<file path="src/rtl/addsub_pkg.sv">
// Shared definitions for the bit-serial adder/subtractor: FSM state encoding,
// operation mode constants and a counter-width helper.
package addsub_pkg;

    typedef enum logic {
        IDLE = 1'b0,
        RUN  = 1'b1
    } state_t;

    localparam logic MODE_ADD = 1'b0;
    localparam logic MODE_SUB = 1'b1;

    // Smallest r such that 2**r >= v; returns at least 1 so a counter always exists.
    function automatic int clog2(input int v);
        int r;
        r = 1;
        for (int i = 1; i < 31; i++) begin
            if ((1 << i) < v) begin
                r = i + 1;
            end
        end
        return r;
    endfunction

endpackage

</file>
<file path="src/rtl/full_addsub_cell.sv">
// One-bit full adder / full subtractor. In subtract mode cin is a borrow-in
// and cout is a borrow-out; the difference bit uses the same XOR as the sum.
module full_addsub_cell
    import addsub_pkg::*;
(
    input  logic x,
    input  logic y,
    input  logic cin,
    input  logic mode,
    output logic s,
    output logic cout
);

    logic p;

    // Sum/difference bit and carry/borrow generation for the selected mode.
    always_comb begin
        p = x ^ y;
        s = p ^ cin;
        if (mode == MODE_SUB) begin
            cout = (~x & y) | (cin & ~p);
        end else begin
            cout = (x & y) | (cin & p);
        end
    end

endmodule

</file>
<file path="src/rtl/serial_addsub.sv">
// Bit-serial N-bit adder/subtractor. A start in IDLE latches the operands,
// mode and carry/borrow-in; one bit is processed per clock, LSB first, and
// after N clocks the result and final carry/borrow are published together
// with a one-cycle done pulse. Visible outputs only change at done.
//
// Handshake: start is sampled at a rising edge only while busy=0; an accepted
// start raises busy on that edge. done is a single-cycle pulse on which
// result/co_bo become valid; they then hold until the next completion.
module serial_addsub
    import addsub_pkg::*;
#(
    parameter int N = 8
) (
    input  logic         clk,
    input  logic         rst_n,
    input  logic         start,
    input  logic         mode,
    input  logic [N-1:0] a,
    input  logic [N-1:0] b,
    input  logic         ci,
    output logic         busy,
    output logic         done,
    output logic [N-1:0] result,
    output logic         co_bo
);

    localparam int CW = clog2(N);
    localparam logic [CW-1:0] LAST = CW'(N - 1);

    state_t        state_q;
    state_t        state_d;
    logic [CW-1:0] cnt_q;
    logic [N-1:0]  a_q;
    logic [N-1:0]  b_q;
    logic          mode_q;
    logic          c_q;
    logic [N-1:0]  sum_q;
    logic [N-1:0]  result_q;
    logic          co_bo_q;
    logic          done_q;

    logic          cell_s;
    logic          cell_cout;
    logic          last_bit;
    logic [N-1:0]  sum_next;

    full_addsub_cell u_cell (
        .x    (a_q[0]),
        .y    (b_q[0]),
        .cin  (c_q),
        .mode (mode_q),
        .s    (cell_s),
        .cout (cell_cout)
    );

    assign last_bit = (state_q == RUN) && (cnt_q == LAST);
    assign sum_next = {cell_s, sum_q[N-1:1]};

    // State register.
    always_ff @(posedge clk or negedge rst_n) begin
        if (!rst_n) begin
            state_q <= IDLE;
        end else begin
            state_q <= state_d;
        end
    end

    // Next-state: IDLE waits for start, RUN leaves after the last bit.
    always_comb begin
        state_d = state_q;
        case (state_q)
            IDLE:    if (start) state_d = RUN;
            RUN:     if (last_bit) state_d = IDLE;
            default: state_d = IDLE;
        endcase
    end

    // FSM outputs.
    always_comb begin
        busy = (state_q == RUN);
    end

    // Operand latch, serial datapath and result publication.
    always_ff @(posedge clk or negedge rst_n) begin
        if (!rst_n) begin
            cnt_q    <= '0;
            a_q      <= '0;
            b_q      <= '0;
            mode_q   <= MODE_ADD;
            c_q      <= 1'b0;
            sum_q    <= '0;
            result_q <= '0;
            co_bo_q  <= 1'b0;
            done_q   <= 1'b0;
        end else begin
            // done is a pulse: only the last-bit edge can raise it.
            done_q <= last_bit;
            if (state_q == IDLE) begin
                if (start) begin
                    a_q    <= a;
                    b_q    <= b;
                    mode_q <= mode;
                    c_q    <= ci;
                    cnt_q  <= '0;
                    sum_q  <= '0;
                end
            end else begin
                a_q   <= a_q >> 1;
                b_q   <= b_q >> 1;
                c_q   <= cell_cout;
                sum_q <= sum_next;
                cnt_q <= cnt_q + CW'(1);
                if (last_bit) begin
                    result_q <= sum_next;
                    co_bo_q  <= cell_cout;
                end
            end
        end
    end

    assign done   = done_q;
    assign result = result_q;
    assign co_bo  = co_bo_q;

endmodule
</file>
<file path="config.mk">
export PLATFORM = ihp-sg13g2
export DESIGN_NAME = serial_addsub
export DESIGN_NICKNAME = d
export VERILOG_FILES = /design/src/rtl/addsub_pkg.sv /design/src/rtl/full_addsub_cell.sv /design/src/rtl/serial_addsub.sv
export SDC_FILE = /design/constraint.sdc
export NUM_CORES = 1
export LEC_CHECK = 0
export ABC_AREA = 0
export BUFFER_PORTS_ARGS = -buffer_cell sg13g2_buf_2
export CAP_MARGIN = 20
export CORE_MARGIN = 20
export CORE_UTILIZATION = 50
export CTS_CLUSTER_SIZE = 8
export DETAILED_ROUTE_END_ITERATION = 10
export GPL_TIMING_DRIVEN = 1
export PLACE_DENSITY = 0.82
export SYNTH_ARGS = -nofsm -noshare
export SYNTH_HDL_FRONTEND = slang
export SYNTH_HIERARCHICAL = 1
export SYNTH_SLANG_ARGS = --single-unit
</file>
<file path="constraint.sdc">
create_clock -name clk -period 1.2 [get_ports clk]
set_clock_uncertainty 0.2 [all_clocks]
set_input_delay 0.24 -clock clk [delete_from_list [all_inputs] [get_ports clk]]
set_output_delay 0.24 -clock clk [all_outputs]
set_load 0.01 [all_outputs]
</file>
# Yosys cells after proc, flatten, opt, wreduce, memory -nomap -nowiden
# Cells that the tools add are included.
# totals
mem_count	0
ff_bits	40
output_inout_bits	11
romBits	0
input_bits	21
ramBits	0
latch_bits	0
# classes
n_reduce_logical	4
n_mul	0
bitwise_logic	11
addsub	1
mux	14
shift	0
div	0
eq_ne	1
n_lt_le_gt_ge	0
# op_table
cell	n
8-bit two-way mux	6
3-bit two-way mux	2
1-bit two-way mux	5
1-bit AND	4
2-bit AND reduction	2
3-bit by 1-bit adder with 3-bit output, second input constant	1
3-bit equality test, second input constant	1
1-bit NOT	3
1-bit OR	2
1-bit one-hot mux with 2 select lines	1
2-bit nonzero test	1
1-bit XOR	2
1-bit logical AND	1

# Logic depth before layout (Yosys ltp)
# Gate-level depths: netlist of run 1.
# logic_depth
word_depth	6
mapped_depth	5
ltp_nobuf	5

# Cells and area by module
# The synthesis of run 1 kept the hierarchy.
# modules_own_cells
mod	instances	area_per_inst_um2	cells_per_inst	seq_area_each_um2
serial_addsub	1	3064.4	162	1910.6
full_addsub_cell	1	67.1	6	0.0

# Worst setup path after synthesis of run 1
# No wires, ideal clock.
# synth_path
path_kind	input-to-reg
from	input start
to	register mode_q
arrival_ns	0.690
slack_ns	0.188
cell_stages	5
setup_time_ns	0.122
path_cell_list	buf_2 > inv_1 > buf_2 > nor2_1 > mux2_1
# synth_via
elab_chain_cells	1
# synth_rtl
item	line_no	source
from (decl)	serial_addsub.sv:16	input logic start,
2-bit AND reduction (no source line)	n/a	
to (signal assigned)	serial_addsub.sv:102	mode_q <= mode;
to (decl)	serial_addsub.sv:35	logic mode_q;
# Every way passes these cells.
# A chain may end at the register's enable or synchronous reset.

# Worst setup path after layout of run 1
# layout_path
from	register state_q (netlist: busy)
to	output busy
# layout_lines
item	line_no	source
from (decl)	serial_addsub.sv:30	state_t state_q;
from (signal assigned)	serial_addsub.sv:64	state_q <= state_d;
to (decl)	serial_addsub.sv:21	output logic busy,
# No word-level cell between the ends.

==> flow_summary.json, run 1 <==
{
  "area_growth_pct": 17.0,
  "yosysTopAreaCellShare_pct": 61.0,
  "top_layer": "Metal4",
  "relSlewSlack_pct": 91.2,
  "die_w_um": 119,
  "die_h_um": 119,
  "cp_slowest_cell": "dfrbpq_2",
  "pwr-share-seq_pct": 65.3,
  "h-tree-depth": 3,
  "cp-end-kind": "output pin",
  "setup_tns_ps": 0,
  "wl_metal4_um": 81,
  "vias": 1246,
  "maxSlewViolCount": 0,
  "nets": 244,
  "path_cells": "buf_2 -> buf_2",
  "rows": 20,
  "drv_fanout": 0,
  "timing.rr.end": "co_bo$_DFFE_PN0P_",
  "cts_sinks": 39,
  "die-area_um2": 14200,
  "internal_power_mw": 3.17,
  "synth_fp_nets": 189,
  "clock-root-buffer": "buf_4",
  "worst_pin_slew_ps": 221,
  "sw_frac_of_total_pct": 22.4,
  "ys_warn_count": 4,
  "setup_viol_count_final": 0,
  "cp-start-kind": "flop",
  "routedWlPerCell_um": 22.8,
  "clkPwrFrac_pct": 13.4,
  "detail-route-antenna-nets": 0,
  "syn_area_um2": 3130,
  "diodes": 0,
  "worst_path_most_repeated_cell": "buf_2",
  "syn_inst": 168,
  "crit_required_ps": 760,
  "groute.usage.overall_pct": 5.42,
  "cts_setup_buffers": 0,
  "rsz0062_at_grt": "no",
  "metal2_length_um": 2660,
  "gp_congestion": 0.506,
  "hold_viol": 0,
  "ios": 32,
  "total_power_mw": 4.09,
  "final_cells": 222,
  "drt_first_pass_iters": 4,
  "clk_path_buf_depth": 2,
  "cts_tree": "built",
  "crit_buf_inv": 2,
  "fin_crit_sh_pct": 92.5,
  "p_leak_nw": 165,
  "initial_core_util_pct": 52.6,
  "synth.avg_cell_area_um2": 18.6,
  "ys_ff_latch": 39,
  "first_iter_violations": 36,
  "hold_class": "input port to asynchronous set/reset pin",
  "vias_per_cell": 5.61,
  "clk_pin_slew_ps": 40,
  "synth_seq_area_share_pct": 61.0,
  "dp_hpwl_um": 3940,
  "critPathMaxFanout": 8,
  "grt-ovfl-total": 0,
  "numPortBuffers": 31,
  "drv_cap": 0,
  "dp.cells": 209,
  "layout_min_cycle_time_ps": 1110,
  "switchingPower_uw": 918,
  "status": "complete, no violations",
  "critPathArrivalTime_ps": 670,
  "synth_area_leaders": "dfrbpq_1 61%, nand2_1 7.2%, o21ai_1 7.0%",
  "numCtsBuffers": 9,
  "totalWireLength_um": 5070,
  "clock_latency_ps": 220,
  "max_freq_mhz": 901,
  "tapCellCount": 0,
  "r2r-start": "cnt_q[0]$_DFFE_PN0P_",
  "grt_max_degree": 9,
  "combPwrFrac_pct": 21.3,
  "slowest_delay_ps": 230,
  "core_area_um2": 5950,
  "synth_top_area_cell": "dfrbpq_1",
  "wl_metal3_um": 2320,
  "grt_pass1_vias": 1273,
  "reg2reg_slack_ps": 130,
  "fin_util_pct": 61.6,
  "antenna_found_initial": 0,
  "route.detailed.drc": 0,
  "vdd_drop_max_mv": 8.40,
  "critPathTopFamily": "flip-flops",
  "critical_path_class": "flop to output pin",
  "p_per_area_nw_per_um2": 1120,
  "drive_gt1_share_pct": 20.7,
  "fillCellCount": 300,
  "grt_pass1_wl_um": 8240,
  "synthDistinctLibCells": 17,
  "worst-r2r-cell-count": 3
}
## synth_stat cells
library cell / n
dfrbpq_1: 39
nand2_1: 31
o21ai_1: 24
a21oi_1: 18
and2_1: 15
mux2_1: 10
inv_1: 6
buf_2: 5
buf_1: 4
nor2_1: 4
xnor2_1: 3
a22oi_1: 2
nand3_1: 2
xor2_1: 2
buf_4: 1
buf_8: 1
nand4_1: 1
## worst register-to-register path: stages, from the launching register on
cell	delay (ps)
dfrbpq_1	230
nand4_1	150
buf_1	200
mux2_1	170
## cell usage in the layout, fill, tap and decap left out, types with 7 or more instances in the layout
cell	count
a21oi_1	18
nand2_1	31
buf_4	9
o21ai_1	24
buf_1	16
and2_1	15
inv_1	7
mux2_1	10
buf_2	35
dfrbpq_1	38
## per-layer routing
layer | global-route usage [%] | vias to the layer above
Metal1 | - | 696
Metal2 | 13.6 | 534
Metal3 | 8.71 | 16
Metal4 | 0 | 0
Metal5 | 0 | -
## metrics by stage
| step | cell area (um2) | worst slack [ps] | hold slack (ps) |
|---|---|---|---|
| 3_5_place_dp | 3470 | 78.1 | 81.2 |
| 6_report | 3660 | 90.2 | 48.8 |
| 4_1_cts | 3660 | 11.6 | 42.9 |
| 2_1_floorplan | 3130 | 188 | 67.8 |
| 5_1_grt | 3660 | 30.6 | 38.0 |
| 3_3_place_gp | 3470 | 129 | 73.6 |
## logic make-up after synthesis
| group | after synthesis | synth area share [%] |
|---|---|---|
| AND/OR/NAND/NOR | 53 | 13.4 |
| flip-flops | 39 | 61.0 |
| XOR/XNOR | 5 | 2.32 |
| buffers and inverters | 17 | 4.64 |
| multiplexers | 10 | 5.79 |
| AO/OA/AOI/OAI | 44 | 12.9 |
## what timing repair did
action	CTS	global route
resized for setup	1	1
hold endpoints to repair	3	0
endpoints found under the setup margin	1	8
hold buffers	3	0
## flip-flops by register name (all words and copies together), names as in the netlist
register,count
co_bo,1
mode_q,1
b_q,8
done,1
a_q,8
c_q,1
cnt_q,3
sum_q,7
busy,1
result,8
## how the worst max path moves through the flow
| stage | startpoint | endpoint | slack, ps | depth (start not counted) |
|---|---|---|---|---|
| 2_1_floorplan | start | mode_q$_DFFE_PN0P_ | 190 | 5 |
| 3_5_place_dp | start | c_q$_DFFE_PN0P_ | 80 | 5 |
| 3_3_place_gp | start | b_q[0]$_DFFE_PN0P_ | 130 | 5 |
| 5_1_grt | busy$_DFF_PN0_ | busy | 30 | 2 |
| 4_1_cts | busy$_DFF_PN0_ | busy | 10 | 2 |
| 6_report | busy$_DFF_PN0_ | busy | 90 | 2 |
## cell type report
class | instances | area [um2] | share of cell area [%]
clock buffers | 9 | 131 | 3.57
clock inverters | 1 | 5.44 | 0.149
flip-flops and latches | 39 | 1910 | 52.2
inverters | 6 | 32.7 | 0.892
repair buffers | 55 | 506 | 13.8
multi-input cells | 112 | 1080 | 29.4
## power by group through the flow
stage               Combinational (mW)  Sequential, mW  Clock, mW
global route                     0.994            2.72      0.615
CTS                              0.887            2.68      0.570
finish                           0.871            2.67      0.548
global placement                 0.843            2.68          0
detailed placement               0.875            2.70          0
floorplan                        0.602            2.65          0
Note: power is estimated with default switching activity, not from simulation.
==> run 2, diff against run 1 <==
--- a/config.mk
+++ b/config.mk
@@ -7,13 +7,13 @@
 export LEC_CHECK = 0
 export ABC_AREA = 0
 export BUFFER_PORTS_ARGS = -buffer_cell sg13g2_buf_2
-export CAP_MARGIN = 20
 export CORE_MARGIN = 20
 export CORE_UTILIZATION = 50
 export CTS_CLUSTER_SIZE = 8
 export DETAILED_ROUTE_END_ITERATION = 10
 export GPL_TIMING_DRIVEN = 1
 export PLACE_DENSITY = 0.82
+export SETUP_SLACK_MARGIN = 0.1
 export SYNTH_ARGS = -nofsm -noshare
 export SYNTH_HDL_FRONTEND = slang
 export SYNTH_HIERARCHICAL = 1
==> flow_summary.json, run 2 (synthesized netlist as in run 1, its figures left out) <==
{
  "gp_congestion": 0.506,
  "setup_tns_ps": 0,
  "rsz0062_at_grt": "yes",
  "fin_area_um2": 3690,
  "vias_per_cell": 5.62,
  "die-area_um2": 14200,
  "critPathMaxFanout": 6,
  "hold_class": "input port to asynchronous set/reset pin",
  "vdd_drop_max_mv": 8.42,
  "layout_commonest_cell": "dfrbpq_1",
  "path_cells": "buf_8 -> buf_2",
  "h-tree-depth": 3,
  "route.detailed.drc": 0,
  "hold_viol": 0,
  "drive_gt1_share_pct": 21.5,
  "clock-root-buffer": "buf_4",
  "critPathTopFamily": "flip-flops",
  "die_h_um": 119,
  "rows": 20,
  "relSlewSlack_pct": 91.0,
  "totalWireLength_um": 5090,
  "slowest_delay_ps": 210,
  "antenna_found_initial": 0,
  "drv_fanout": 0,
  "numPortBuffers": 31,
  "ios": 32,
  "whs_ps": 49.3,
  "die_w_um": 119,
  "status": "complete, no violations",
  "place_area_um2": 3470,
  "cts_tree": "built",
  "p_leak_nw": 165,
  "fin_crit_sh_pct": 87.2,
  "nets": 245,
  "fin_util_pct": 62.0,
  "critical_path_class": "flop to output pin",
  "cp-end-kind": "output pin",
  "critPathArrivalTime_ps": 610,
  "tapCellCount": 0,
  "core_area_um2": 5950,
  "grt_pass1_vias": 1284,
  "first_iter_violations": 37,
  "cp-start-kind": "flop",
  "maxSlewViolCount": 0,
  "drv_cap": 0,
  "grt_pass1_wl_um": 8310,
  "vias": 1253,
  "drt_first_pass_iters": 4,
  "max_freq_mhz": 955,
  "cts_sinks": 39,
  "dp_hpwl_um": 3940,
  "worst_pin_slew_ps": 225,
  "groute.usage.overall_pct": 5.45,
  "crit_required_ps": 760,
  "worst-r2r-cell-count": 4,
  "grt_max_degree": 9,
  "cp_slowest_cell": "dfrbpq_2",
  "diodes": 0,
  "clock_latency_ps": 220,
  "p_per_area_nw_per_um2": 1120,
  "fillCellCount": 296,
  "numCtsBuffers": 9,
  "setup_viol_count_final": 0,
  "area_growth_pct": 17.8,
  "clk_pin_slew_ps": 40,
  "crit_buf_inv": 2,
  "routedWlPerCell_um": 22.8,
  "layout_min_cycle_time_ps": 1050,
  "clk_path_buf_depth": 2,
  "grt-ovfl-total": 0,
  "layout_common_cells": "38 x dfrbpq_1, 35 x buf_2, 31 x nand2_1, 24 x o21ai_1, 18 x a21oi_1",
  "crit_cells": 2,
  "initial_core_util_pct": 52.6,
  "detail-route-antenna-nets": 0
}
==> run 2: per-layer routing <==
metal	wire, um	track usage, %
Metal5	0	0
Metal4	35	0
Metal3	2340	8.79
Metal2	2720	13.6
==> run 2: worst reg2reg max path: stages, from the launching register on <==
cell	delay (ps)
dfrbpq_2	210
buf_1	160
buf_1	190
nand2_1	70
o21ai_1	50
==> run 2: path summary, 6_finish.rpt <==
| path | from | to | slack, ps |
|---|---|---|---|
| hold / removal | rst_n | a_q[2]$_DFFE_PN0P_ | 50 |
| hold reg to reg | b_q[2]$_DFFE_PN0P_ | b_q[1]$_DFFE_PN0P_ | 90 |
| max in group asynchronous | rst_n | sum_q[3]$_DFFE_PN0P_ | 460 |
| setup reg to reg | busy$_DFF_PN0_ | a_q[3]$_DFFE_PN0P_ | 180 |
| setup / recovery | busy$_DFF_PN0_ | busy | 150 |
| min in group clk | a[6] | a_q[6]$_DFFE_PN0P_ | 60 |
==> run 2: metrics by stage <==
step	std cells	total power, mW	setup slack (ps)
after floorplan	168	3.26	188
after global placement	209	3.52	129
after detailed placement	209	3.57	78.1
after CTS	223	4.14	111
after global routing	223	4.36	91.5
final	223	4.13	153
==> run 2: cell type report <==
| class | count | area, um2 | area share, % |
|---|---|---|---|
| flip-flops and latches | 39 | 1910 | 51.8 |
| clock buffers | 9 | 131 | 3.54 |
| repair buffers | 56 | 530 | 14.4 |
| multi-input cells | 112 | 1080 | 29.2 |
| inverters | 6 | 34.5 | 0.935 |
| clock inverters | 1 | 5.44 | 0.148 |
==> run 2: report_power, final <==
group	internal (mW)	total (mW)	switching, mW
Sequential	2.46	2.67	0.205
Combinational	0.462	0.918	0.456
Clock	0.277	0.550	0.273
Total	3.20	4.13	0.935
==> run 2: timing repair <==
action	4_1_cts	5_1_grt
setup buffers	1	0
hold buffers	3	0
endpoints found under the setup margin	10	9
resized for setup	2	3
hold endpoints to repair	3	0
==> run 3, diff against run 2 <==
--- a/config.mk
+++ b/config.mk
@@ -8,12 +8,13 @@
 export ABC_AREA = 0
 export BUFFER_PORTS_ARGS = -buffer_cell sg13g2_buf_2
 export CORE_MARGIN = 20
-export CORE_UTILIZATION = 50
+export CORE_UTILIZATION = 35
 export CTS_CLUSTER_SIZE = 8
 export DETAILED_ROUTE_END_ITERATION = 10
 export GPL_TIMING_DRIVEN = 1
-export PLACE_DENSITY = 0.82
+export PLACE_DENSITY = 0.63
 export SETUP_SLACK_MARGIN = 0.1
+export SLEW_MARGIN = 20
 export SYNTH_ARGS = -nofsm -noshare
 export SYNTH_HDL_FRONTEND = slang
 export SYNTH_HIERARCHICAL = 1
==> flow_summary.json, run 3 (synthesized netlist as in run 1, its figures left out) <==
{
  "totalWireLength_um": 5100,
  "drv_fanout": 0,
  "vias_per_cell": 5.66,
  "dp_hpwl_um": 3830,
  "crit_start": "busy$_DFF_PN0_",
  "vias": 1307,
  "p_per_area_nw_per_um2": 1110,
  "gp_congestion": 0.478,
  "fin_util_pct": 44.0,
  "multi_input_area_um2": 1080,
  "worst_path_most_repeated_cell": "buf_8",
  "drive_gt1_share_pct": 20.3,
  "diodes": 0,
  "max_freq_mhz": 955,
  "tapCellCount": 0,
  "grt_pass1_wl_um": 8310,
  "place_area_um2": 3500,
  "p_leak_nw": 316,
  "groute.usage.overall_pct": 4.33,
  "ios": 32,
  "first_iter_violations": 49,
  "clock-root-buffer": "buf_4",
  "clk_path_buf_depth": 2,
  "initial_core_util_pct": 36.7,
  "rows": 24,
  "numCtsBuffers": 9,
  "fillCellCount": 529,
  "area_growth_pct": 20.0,
  "r2r-start": "cnt_q[0]$_DFFE_PN0P_",
  "grt-ovfl-total": 0,
  "critical_path_class": "flop to output pin",
  "rsz0062_at_grt": "no",
  "cp-start-kind": "flop",
  "path_cells": "buf_8 -> buf_8",
  "post-place-ws_ps": 102,
  "clock_latency_ps": 230,
  "numPortBuffers": 31,
  "timing.rr.end": "result[1]$_DFFE_PN0P_",
  "vdd_drop_max_mv": 7.01,
  "maxSlewViolCount": 0,
  "h-tree-depth": 3,
  "hold_class": "input port to asynchronous set/reset pin",
  "drv_cap": 0,
  "fin_crit_sh_pct": 87.3,
  "fin_area_um2": 3760,
  "routedWlPerCell_um": 22.1,
  "clk_pin_slew_ps": 40,
  "critPathMaxFanout": 7,
  "reg2reg_slack_ps": 170,
  "ff_latch_area_um2": 1910,
  "cts_sinks": 39,
  "worst-r2r-cell-count": 3,
  "fin_ws_ps": 153,
  "die_h_um": 135,
  "die_w_um": 135,
  "setup_tns_ps": 0,
  "slowest_delay_ps": 230,
  "layout_min_cycle_time_ps": 1050,
  "grt_pass1_vias": 1382,
  "antenna_found_initial": 0,
  "cts_tree": "built",
  "die-area_um2": 18100,
  "core_area_um2": 8530,
  "whs_ps": 59.5,
  "relSlewSlack_pct": 92.6,
  "hold_viol": 0,
  "detail-route-antenna-nets": 0,
  "drt_first_pass_iters": 4,
  "status": "complete, no violations",
  "grt_max_degree": 9,
  "cp_slowest_cell": "dfrbpq_2",
  "critPathArrivalTime_ps": 610,
  "route.detailed.drc": 0,
  "setup_viol_count_final": 0,
  "nets": 253,
  "layout_common_cells": "38 x dfrbpq_1, 34 x buf_2, 31 x nand2_1, 24 x o21ai_1, 24 x buf_1",
  "worst_pin_slew_ps": 186,
  "crit_required_ps": 760,
  "cp-end-kind": "output pin",
  "layout_commonest_cell": "dfrbpq_1"
}
[run 3: worst max-delay path, delay by kind of cell, from the launching register on]
family / cells / cell delay, ps
flip-flops: 1 / 230
buffers and inverters: 2 / 150
[run 3: timing repair]
action                                 CTS  global route
endpoints found under the hold margin    3             0
gates resized for setup                  3             2
setup buffers                            0             5
setup endpoints to repair                1             2
hold buffers                             3             0
[run 3: layer usage]
metal | up-vias | GRT usage, % | routed length, um
Metal1 | 716 | - | -
Metal3 | 18 | 6.78 | 2230
Metal5 | - | 0 | 0
Metal4 | 0 | 0 | 96
Metal2 | 573 | 11.0 | 2770
[run 3: cell type report]
cell class / count / share of cell area (%)
Sequential cell: 39 / 50.9
Multi-Input combinational cell: 112 / 28.6
Timing Repair Buffer: 64 / 16.0
Clock buffer: 9 / 3.47
Inverter: 6 / 0.869
Clock inverter: 1 / 0.145
[run 3: through the flow]
stage / total power [mW] / cells
final: 4.16 / 231
after global routing: 4.39 / 231
after CTS: 4.15 / 226
after detailed placement: 3.56 / 213
after global placement: 3.54 / 213
after floorplan: 3.26 / 168
[run 3: worst max-delay path by stage]
stage | endpoint | slack [ps] | cells past startpoint
finish | busy | 150 | 2
global route | b_q[4]$_DFFE_PN0P_ | 100 | 4
CTS | busy | 120 | 2
detailed placement | b_q[4]$_DFFE_PN0P_ | 100 | 5
global placement | b_q[4]$_DFFE_PN0P_ | 120 | 5
floorplan | mode_q$_DFFE_PN0P_ | 190 | 5
[run 3: report_power, final]
group	switching (mW)	total, mW	internal, mW
clock	0.274	0.551	0.277
sequential	0.201	2.66	2.46
combinational	0.447	0.950	0.503
total	0.922	4.16	3.24
